`config.mk`:
```
export PLATFORM = asap7
export DESIGN_NAME = overdrive_pipeline
export DESIGN_NICKNAME = d
export VERILOG_FILES = /design/src/rtl/overdrive_pkg.sv /design/src/rtl/od_clipper.sv /design/src/rtl/overdrive_pipeline.sv
export SDC_FILE = /design/constraint.sdc
export NUM_CORES = 1
export LEC_CHECK = 0
export ABC_AREA = 1
export BUFFER_PORTS_ARGS = -buffer_cell BUFx2_ASAP7_75t_R
export CORE_ASPECT_RATIO = 1.5
export CORE_MARGIN = 1
export CORE_UTILIZATION = 60
export CORNER = TC
export CTS_BUF_LIST = BUFx8_ASAP7_75t_R
export DETAILED_ROUTE_END_ITERATION = 10
export GPL_TIMING_DRIVEN = 0
export PLACE_DENSITY = 0.9
export SETUP_SLACK_MARGIN = 5.0
export SYNTH_ARGS = -nofsm -noshare
export SYNTH_HDL_FRONTEND = slang
export SYNTH_SLANG_ARGS = --single-unit
export TNS_END_PERCENT = 30
```
`constraint.sdc`:
```
# times in ps, capacitances in fF
create_clock -name CLK -period 1005 [get_ports CLK]
set_clock_uncertainty 5 [all_clocks]
set_input_delay 150.75 -clock CLK [delete_from_list [all_inputs] [get_ports CLK]]
set_output_delay 150.75 -clock CLK [all_outputs]
set_load 5 [all_outputs]
```
`src/rtl/overdrive_pkg.sv`:
```
// -----------------------------------------------------------------------------
// overdrive_pkg
// Shared types and defaults for the overdrive pipeline and its clipper.
//   od_mode_e    : clip mode selector (BYPASS, HARD, SOFT, reserved -> HARD)
//   DATA_W_DEF   : default sample width
//   GAIN_W_DEF   : default gain code width
//   SOFT_SHR_DEF : default soft-clip knee shift
//   PIPE_LAT     : cycles from input acceptance to out_valid
// -----------------------------------------------------------------------------
package overdrive_pkg;

  typedef enum logic [1:0] {
    OD_BYPASS = 2'd0,
    OD_HARD   = 2'd1,
    OD_SOFT   = 2'd2,
    OD_RSVD   = 2'd3
  } od_mode_e;

  localparam int DATA_W_DEF   = 16;
  localparam int GAIN_W_DEF   = 3;
  localparam int SOFT_SHR_DEF = 2;
  localparam int PIPE_LAT     = 3;

endpackage

```
`src/rtl/od_clipper.sv`:
```
// -----------------------------------------------------------------------------
// od_clipper
// Combinational third-stage clip function. Works on the magnitude of the
// full-precision product and reapplies the sign, so the result is always
// symmetric and never reaches negative full scale.
//   i_prod    : signed product, DATA_W+GAIN_W+1 bits
//   i_thr     : effective clip magnitude T (already limited to max positive)
//   i_mode    : clip mode; anything other than BYPASS/SOFT behaves as HARD
//   o_sample  : clipped/limited sample; only meaningful when o_clipped is set
//   o_clipped : product magnitude exceeded T and the result was altered
// -----------------------------------------------------------------------------
module od_clipper
  import overdrive_pkg::*;
#(
  parameter int DATA_W   = DATA_W_DEF,
  parameter int GAIN_W   = GAIN_W_DEF,
  parameter int SOFT_SHR = SOFT_SHR_DEF
) (
  input  logic [DATA_W+GAIN_W:0] i_prod,
  input  logic [DATA_W-1:0]      i_thr,
  input  od_mode_e               i_mode,
  output logic [DATA_W-1:0]      o_sample,
  output logic                   o_clipped
);

  localparam int P_W = DATA_W + GAIN_W + 1;
  localparam logic [DATA_W-1:0] MAX_POS = {1'b0, {(DATA_W-1){1'b1}}};
  localparam logic [P_W-1:0]    MAX_EXT = {{(GAIN_W+1){1'b0}}, MAX_POS};

  logic              w_neg;
  logic [P_W-1:0]    w_mag;
  logic [P_W-1:0]    w_thr;
  logic [P_W-1:0]    w_excess;
  logic [P_W-1:0]    w_soft;
  logic [DATA_W-1:0] w_lim;

  // Magnitude of the product; the product range never includes the most
  // negative P_W-bit value, so the negation cannot overflow.
  assign w_neg    = i_prod[P_W-1];
  assign w_mag    = w_neg ? (~i_prod + P_W'(1)) : i_prod;
  assign w_thr    = {{(GAIN_W+1){1'b0}}, i_thr};
  assign w_excess = w_mag - w_thr;
  assign w_soft   = w_thr + (w_excess >> SOFT_SHR);

  // Pick the limited magnitude for the active mode, then restore the sign.
  // Soft knee output can exceed the sample range at high gain, so it is
  // saturated to the largest positive magnitude before the sign goes back on.
  always_comb begin
    o_clipped = (i_mode != OD_BYPASS) && (w_mag > w_thr);
    if (i_mode == OD_SOFT) begin
      w_lim = (w_soft > MAX_EXT) ? MAX_POS : w_soft[DATA_W-1:0];
    end else begin
      w_lim = i_thr;
    end
    o_sample = w_neg ? (~w_lim + DATA_W'(1)) : w_lim;
  end

endmodule

```
`src/rtl/overdrive_pipeline.sv`:
```
// -----------------------------------------------------------------------------
// overdrive_pipeline
// Three-stage overdrive for the pedal-board chain: register + gain ramp,
// full-precision multiply, then hard/soft clip or bypass. Valid/ready on
// both sides; a stall at the output freezes the whole pipe.
//   CLK, RESET_N             : clock, synchronous active-low reset
//   in_valid/in_ready        : input handshake
//   input_frame              : signed input sample
//   gain                     : target gain code (multiplier = gain_cur+1)
//   mode                     : od_mode_e encoding
//   threshold                : clip magnitude; MSB set means max positive
//   out_valid/out_ready      : output handshake
//   output_frame             : signed processed sample
//   clip_cnt                 : saturating count of clipped samples leaving
//                              the block (only with OVERDRIVE_CLIP_STATS_EN)
// Build option: define OVERDRIVE_CLIP_STATS_EN to add clip_cnt.
// -----------------------------------------------------------------------------
module overdrive_pipeline
  import overdrive_pkg::*;
#(
  parameter int DATA_W   = DATA_W_DEF,
  parameter int GAIN_W   = GAIN_W_DEF,
  parameter int SOFT_SHR = SOFT_SHR_DEF
) (
  input  logic              CLK,
  input  logic              RESET_N,
  input  logic              in_valid,
  output logic              in_ready,
  input  logic [DATA_W-1:0] input_frame,
  input  logic [GAIN_W-1:0] gain,
  input  logic [1:0]        mode,
  input  logic [DATA_W-1:0] threshold,
  output logic              out_valid,
  input  logic              out_ready,
  output logic [DATA_W-1:0] output_frame
`ifdef OVERDRIVE_CLIP_STATS_EN
  ,
  output logic [15:0]       clip_cnt
`endif
);

  localparam int P_W = DATA_W + GAIN_W + 1;

  logic              w_stall;
  logic              w_accept;
  logic [GAIN_W-1:0] w_gainNext;
  logic [DATA_W-1:0] w_thrEff;
  logic [GAIN_W:0]   w_mult;
  logic [P_W-1:0]    w_dataExt;
  logic [P_W-1:0]    w_multExt;
  logic [P_W-1:0]    w_prod;
  logic [DATA_W-1:0] w_clipSample;
  logic              w_clipped;
  logic [DATA_W-1:0] w_s3Sample;

  logic [GAIN_W-1:0] r_gainCur;
  logic              r_s1Valid;
  logic [DATA_W-1:0] r_s1Data;
  od_mode_e          r_s1Mode;
  logic [DATA_W-1:0] r_s1Thr;
  logic [GAIN_W-1:0] r_s1Gain;
  logic              r_s2Valid;
  logic [P_W-1:0]    r_s2Prod;
  logic [DATA_W-1:0] r_s2Data;
  od_mode_e          r_s2Mode;
  logic [DATA_W-1:0] r_s2Thr;
  logic              r_s3Valid;
  logic [DATA_W-1:0] r_outFrame;
  logic              r_s3Clip;

  // Handshake: a held result at the output freezes every stage.
  assign w_stall  = r_s3Valid & ~out_ready;
  assign in_ready = RESET_N & ~w_stall;
  assign w_accept = in_valid & in_ready;

  // Gain slews one code per accepted sample toward the target.
  assign w_gainNext = (gain > r_gainCur) ? (r_gainCur + GAIN_W'(1)) :
                      (gain < r_gainCur) ? (r_gainCur - GAIN_W'(1)) :
                                           r_gainCur;

  assign w_thrEff = threshold[DATA_W-1] ? {1'b0, {(DATA_W-1){1'b1}}} : threshold;

  // Both operands are extended to the full product width so the low P_W
  // bits of the plain multiply are the exact signed product.
  assign w_mult    = {1'b0, r_s1Gain} + (GAIN_W+1)'(1);
  assign w_dataExt = {{(GAIN_W+1){r_s1Data[DATA_W-1]}}, r_s1Data};
  assign w_multExt = {{(DATA_W){1'b0}}, w_mult};
  assign w_prod    = w_dataExt * w_multExt;

  od_clipper #(
    .DATA_W  (DATA_W),
    .GAIN_W  (GAIN_W),
    .SOFT_SHR(SOFT_SHR)
  ) u_clipper (
    .i_prod   (r_s2Prod),
    .i_thr    (r_s2Thr),
    .i_mode   (r_s2Mode),
    .o_sample (w_clipSample),
    .o_clipped(w_clipped)
  );

  // Unclipped HARD/SOFT products already fit the sample width because
  // their magnitude is at most T; bypass passes the raw registered input.
  assign w_s3Sample = w_clipped              ? w_clipSample :
                      (r_s2Mode == OD_BYPASS) ? r_s2Data     :
                                                r_s2Prod[DATA_W-1:0];

  // Pipeline registers. Everything advances together when not stalled, so
  // the stage valids simply shift; reset drops all in-flight samples.
  always_ff @(posedge CLK) begin
    if (!RESET_N) begin
      r_gainCur  <= '0;
      r_s1Valid  <= 1'b0;
      r_s2Valid  <= 1'b0;
      r_s3Valid  <= 1'b0;
      r_outFrame <= '0;
      r_s3Clip   <= 1'b0;
    end else if (!w_stall) begin
      r_s1Valid <= w_accept;
      if (w_accept) begin
        r_s1Data  <= input_frame;
        r_s1Mode  <= od_mode_e'(mode);
        r_s1Thr   <= w_thrEff;
        r_gainCur <= w_gainNext;
        r_s1Gain  <= w_gainNext;
      end
      r_s2Valid <= r_s1Valid;
      r_s2Prod  <= w_prod;
      r_s2Data  <= r_s1Data;
      r_s2Mode  <= r_s1Mode;
      r_s2Thr   <= r_s1Thr;
      r_s3Valid <= r_s2Valid;
      if (r_s2Valid) begin
        r_outFrame <= w_s3Sample;
        r_s3Clip   <= w_clipped;
      end
    end
  end

  assign out_valid    = r_s3Valid;
  assign output_frame = r_outFrame;

`ifdef OVERDRIVE_CLIP_STATS_EN
  logic [15:0] r_clipCnt;

  // Count clipped results as they actually leave; hold at all-ones.
  always_ff @(posedge CLK) begin
    if (!RESET_N) begin
      r_clipCnt <= '0;
    end else if (r_s3Valid && out_ready && r_s3Clip && (r_clipCnt != 16'hFFFF)) begin
      r_clipCnt <= r_clipCnt + 16'd1;
    end
  end

  assign clip_cnt = r_clipCnt;
`else
  // Without the statistics option the clip flag only selects the output.
  logic w_unusedClip;
  assign w_unusedClip = r_s3Clip;
`endif

endmodule

```
; ---- Word level (Yosys, flattened, before mapping)
; Index checks and enable logic that the tools add are counted.
[totals]
input_bits = 41
regBits = 113
output_inout_bits = 18
wordCells = 49
[op_classes]
n_mul = 1
add_sub_neg = 7
reduce_logical = 7
n_bitwise = 7
n_lt_le_gt_ge = 4
muxes = 8
eq_ne = 1
[op_table]
columns = operator, count
row1 = $mux 16, 5
row2 = $add 20x1->20 const B, 1
row3 = $gt 20x15->1 const B, 1
row4 = $gt 20x16->1, 1
row5 = $mul 20x4->20, 1
row6 = $mux 20, 1
row7 = $not 20->20, 1
row8 = $sub 20x16->20, 1
row9 = $add 16x18->19, 1
row10 = $add 16x1->16 const B, 1
row11 = $not 16->16, 1
row12 = $mux 3, 2
row13 = $reduce_and 2->1, 3
row14 = $add 3x1->4 const B, 1
row15 = $add 3x1->3 const B, 1
row16 = $and 1x1->1, 3
row17 = $gt 3x3->1, 1
row18 = $lt 3x3->1, 1
row19 = $reduce_and 3->1, 1
row20 = $sub 3x1->3 const B, 1
row21 = $eq 2x2->1 const B, 1
row22 = $logic_not 2->1, 1
row23 = $not 1->1, 2
row24 = $reduce_bool 2->1, 1
row25 = $logic_and 1x1->1, 1

; ---- Depth between registers and ports, before layout
[depth]
word_depth = 12
depth_mapped = 34
mapped_depth_nobuf = 32

; ---- By module
; From an unflattened synthesis, not the netlist that was laid out.
[unflattened]
hier_cells = 1523
hier_area_um2 = 168.137
[by_module_without_submodules]
columns = mod, seq_area_each_um2, cells_each, area_per_inst_um2, n_inst
row1 = overdrive_pipeline, 31.784, 797, 95.922, 1
row2 = od_clipper, 0.000, 726, 72.215, 1

; ---- Least setup slack after synthesis
; OpenSTA, ideal clock, no wires.
[synth_path]
path_type = reg2reg
from = register r_s1Gain[0]
to = register r_s2Prod[16]
t_arrival_ps = 849.7
stages_incl_launch_ff = 34
path_buffers = 3
synth_period_minus_slack_ps = 874.7
path_slack_ps = 130.3
required_time_ps = 979.9
path_cell_list = DFFHQNx1 > BUFx2 > INVx1 > AND3x1 > INVx1 > AND2x2 > BUFx2 > AO22x1 > XOR2x2 > FAx1 > INVx1 > FAx1 > INVx1 > FAx1 > INVx1 > FAx1 > INVx1 > FAx1 > INVx1 > FAx1 > INVx1 > FAx1 > INVx1 > FAx1 > OR3x1 > OA211x2 > BUFx2 > OA21x2 > OAI22x1 > FAx1 > INVx1 > FAx1 > FAx1 > AO21x1
[synth_between]
elab_chain_cells = 2
[synth_rtl]
columns = element, line_no
row1 = from (decl), overdrive_pipeline.sv:61  ; logic [GAIN_W-1:0] r_s1Gain;
row2 = from (signal assigned), overdrive_pipeline.sv:125  ; r_s1Gain <= w_gainNext;
row3 = $add 3x1->4, overdrive_pipeline.sv:85  ; assign w_mult = {1'b0, r_s1Gain} + (GAIN_W+1)'(1);
row4 = $mul 20x4->20, overdrive_pipeline.sv:88  ; assign w_prod = w_dataExt * w_multExt;
row5 = net w_prod[16], overdrive_pipeline.sv:51  ; logic [P_W-1:0] w_prod;
row6 = to (signal assigned), overdrive_pipeline.sv:128  ; r_s2Prod <= w_prod;
row7 = to (decl), overdrive_pipeline.sv:63  ; logic [P_W-1:0] r_s2Prod;
; The timed path passes the listed nets, and every way through them passes these cells.
; A chain may end at the register's enable or synchronous reset.

; ---- Final worst setup path
[layout_path]
from = register r_s1Gain[0]
to = register r_s2Prod[17]
[layout_between]
elab_chain_cells = 2
[layout_rtl]
columns = element, line_no
row1 = $add 3x1->4, overdrive_pipeline.sv:85
row2 = $mul 20x4->20, overdrive_pipeline.sv:88
; No other way between the ends.

==> results.tsv <==
stage	metric	value	unit
setup_path	rr_endpoint	r_s2Prod[17]	
clock_tree	cts.repair.resized	0	
clock_tree	cts_buffers	9	
synth	synth_simple_gate_area_share	29.16	%
clock_tree	clk_latency	59	ps
timing	slew-limit-headroom	67.79	%
timing	period_share	93.59	%
power_and_ir_drop	intPower	0.0005996	W
floorplan	die_area	335.7	um^2
power_and_ir_drop	power_frac_clock	6.2	%
clock_tree	htree_levels	3	
timing	whs	49.26	ps
timing	fin_ws	64.40	ps
clock_tree	cts_tree	done	
placement	dpl.hpwl	2.838	mm
power_and_ir_drop	p_per_area	7751	nW/um^2
setup_path	crit_start	r_s1Gain[0]	
setup_path	crit_path_end_kind	register	
grt	grt_pass1_vias	11170	
setup_path	critPathMaxStageDelay	50	ps
synth	avgSynthCellArea	0.1125	um^2
setup_path	regToRegSetupSlack	64	ps
timing	grt_setup_unrepaired	no	
floorplan	die_y	21.95	um
final_layout	antenna_cells	0	
grt	grtUsageTotal	12.05	%
setup_path	r2r_start	r_s1Gain[0]	
routing	via_per_inst	6.952	
power_and_ir_drop	p_leak	128.4	nW
clock_tree	clkSlewWorstSetupHoldPaths	21	ps
final_layout	drive_above_1_share	24.51	%
routing	routed_wl	3.194	mm
grt	grt_start_max_net_pins	19	
floorplan	core-area	260.8	um^2
synth	synthAdderAreaFrac	3.875	%
timing	fin_tns_setup	0	ps
setup_path	startpoint_type	register	
clock_tree	clock-sinks	109	
floorplan	start_util	61.03	%
synth	synth_compound_area_share	29.46	%
setup_path	worstSetupPathType	reg -> reg	
timing	worst_slew_pin_slew	103.1	ps
routing	ant_nets	0	
synth	netlist_top_cells_area	DFFHQNx1, NOR2x1, AOI21x1, OAI21x1, NAND2x1	
clock_tree	hold_buffers	0	
routing	route.detailed.drc	0	
synth	synth_comb_area_leader	compound AO/OA/AOI/OAI gates	
synth	syn-cell-area	159.2	um^2
setup_path	cp.required	1055	ps
timing	setup_viol	0	
placement	io_buffer_count	58	
power_and_ir_drop	ir_drop	0.002722	V
routing	vias	11370	
power_and_ir_drop	pwr-share-seq	14.3	%
timing	max_freq	1063	MHz
grt	grt_first_pass_wirelength	5.170	mm
grt	gr-total-overflow	0	
timing	slew_viol_final	0	
routing	drt-initial-drc-count	161	
synth	netlist_instances	1415	
clock_tree	cts_setup_buffers	0	
power_and_ir_drop	switchingPower	0.0007183	W
timing	post-route-min-period	940.6	ps
routing	avgRoutedWirePerCell	1.954	um
setup_path	crit_fanout	10	
placement	pre_cts_ws	66.70	ps
synth	synth_xor_area_share	7.200	%
setup_path	slowest_stage	DFFHQNx1	
hold_path	hp-class	reg -> reg	
clock_tree	cts_buffer_depth	2	
setup_path	crit_path_end	r_s2Prod[17]	
clock_tree	root_buffer	BUFx8	
final_layout	n_fill_cell	1256	
synth	ys_ff_latch	109	
routing	drtPass1Iterations	4	
synth	synth_cell_types	40	
setup_path	cpMostUsedCell	FAx1	
floorplan	die_w	15.30	um
hold_path	hp-start	r_s1Gain[2]	
final_layout	nNetsFinal	1552	
synth	ys_warn_count	1	
power_and_ir_drop	p_comb_share	79.5	%
job	max_cap_viol_count	0	
floorplan	io_pins	59	
setup_path	worstPathArrival	990	ps
setup_path	r2r_cells	34	
run_status	status	finished, final reports clean	
power_and_ir_drop	switching_share	54.50	%
final_layout	syn_to_final_growth	6.852	%
timing	finalHoldViolCount	0	
synth	synth_top_cell_by_area	DFFHQNx1	
floorplan	rows	73	
synth	synth_top_area_share	19.97	%
synth	syn_nets	1483	
synth	synth_seq_area_share	19.97	%
placement	place.gp.congestion	0.6398	
worst max-delay path: cells and delay by family (launching register included):
family          cells  cell delay (ps)
xor+xnor            1               38
simple gates        3              105
buf+inv            13              284
flops               1               50
compound gates      6              151
fa+ha+maj          11              297
routing by layer:
layer | global-route usage, % | vias to the layer above | wire (um)
M1 | - | 4585 | -
M2 | 20.26 | 6217 | 913
M3 | 30.99 | 470 | 1957
M4 | 1.721 | 95 | 175
M5 | 4.126 | 0 | 147
M6 | 0 | 0 | 0
M7 | 0 | - | 0
cell type report:
| cell class | count | area [um^2] | area share [%] |
|---|---|---|---|
| clock buffers | 9 | 1.575 | 0.9259 |
| clock inverters | 7 | 0.8456 | 0.4973 |
| well taps | 146 | 4.257 | 2.503 |
| inverters | 239 | 10.66 | 6.267 |
| plain buffers | 66 | 5.788 | 3.404 |
| flip-flops and latches | 109 | 31.78 | 18.69 |
| repair buffers | 58 | 4.228 | 2.486 |
| multi-input cells | 1001 | 110.9 | 65.23 |
power groups by stage:
stage	Combinational, W	Sequential (W)	Clock [W]
3_5_place_dp	0.00105	0.000193	0
6_report	0.00105	0.000188	0.0000816
5_1_grt	0.00109	0.000190	0.0000848
3_3_place_gp	0.00103	0.000193	0
2_1_floorplan	0.000941	0.000189	0
4_1_cts	0.00105	0.000188	0.0000815
stage by stage:
step	util (%)	instances	total power (W)	cell area (um^2)
6_report	65.22	1635	0.001318	170.1
5_1_grt	65.22	1635	0.001368	170.1
4_1_cts	65.22	1635	0.001318	170.1
3_5_place_dp	64.29	1619	0.001240	167.6
3_3_place_gp	64.29	1619	0.001223	167.6
2_1_floorplan	-	1415	0.001131	159.2
worst min path at each step:
stage                       end  slack, ps  cells past startpoint
global route        r_s1Gain[2]         51                      1
CTS                 r_s1Gain[2]         49                      1
finish              r_s1Gain[2]         49                      1
detailed placement  r_s1Gain[2]         49                      1
floorplan           r_s1Gain[2]         46                      1
global placement    r_s1Gain[2]         47                      1
flip-flops by register name (all words and copies together), names as in the netlist, 2 cells and up:
signal and count:
r_s1Data 16, r_s1Mode 2, r_s2Prod 19, r_s1Gain 3
r_gainCur 3, r_s2Thr 15, r_s1Thr 15, r_s2Mode 2
output_frame 16, r_s2Data 15
cells by family after synthesis:
logic type	Yosys count
compound gates	430
simple gates	468
buf+inv	305
fa+ha+maj	32
xor+xnor	71
flops	109
placed cells by master, fill, tap and decap left out, types with 4 or more instances in the layout:
cell	netlist	final
AOI21x1	118	118
AND3x1	21	21
BUFx6f	5	5
XNOR2x2	7	7
XOR2x2	59	59
INVx1	227	229
AND2x2	55	55
NAND2x2	16	16
XOR2x1	4	4
NAND2x1	118	118
NAND3x1	27	27
NOR2x2	14	14
AO22x1	22	22
BUFx2	49	107
OA211x2	16	16
MAJx2	5	5
BUFx8	0	9
OR3x1	7	7
OAI21x1	112	112
INVx2	10	10
AO21x1	116	116
DFFHQNx1	109	109
NOR2x1	184	184
FAx1	27	27
OA21x2	38	38
BUFx3	7	7
NOR3x1	17	17
cell usage after synthesis (all sizes together):
cell type and instances:
DFFHQN 109, OR3 7, NOR3 17, NAND3 29, OR2 2, AND3 21, AOI221 1, NOR2 198
AND2 55, NAND2 134, FA 27, AOI21 118, OAI21 112, AO22 22, AOI22 1, AND5 2
OR4 3, INV 239, OA22 1, OA21 38, AO21 116, BUF 66, XOR2 63, XNOR2 8
MAJ 5, OAI22 3, AOI211 2, OA211 16
No activity file was read; power rests on OpenSTA's default activity.
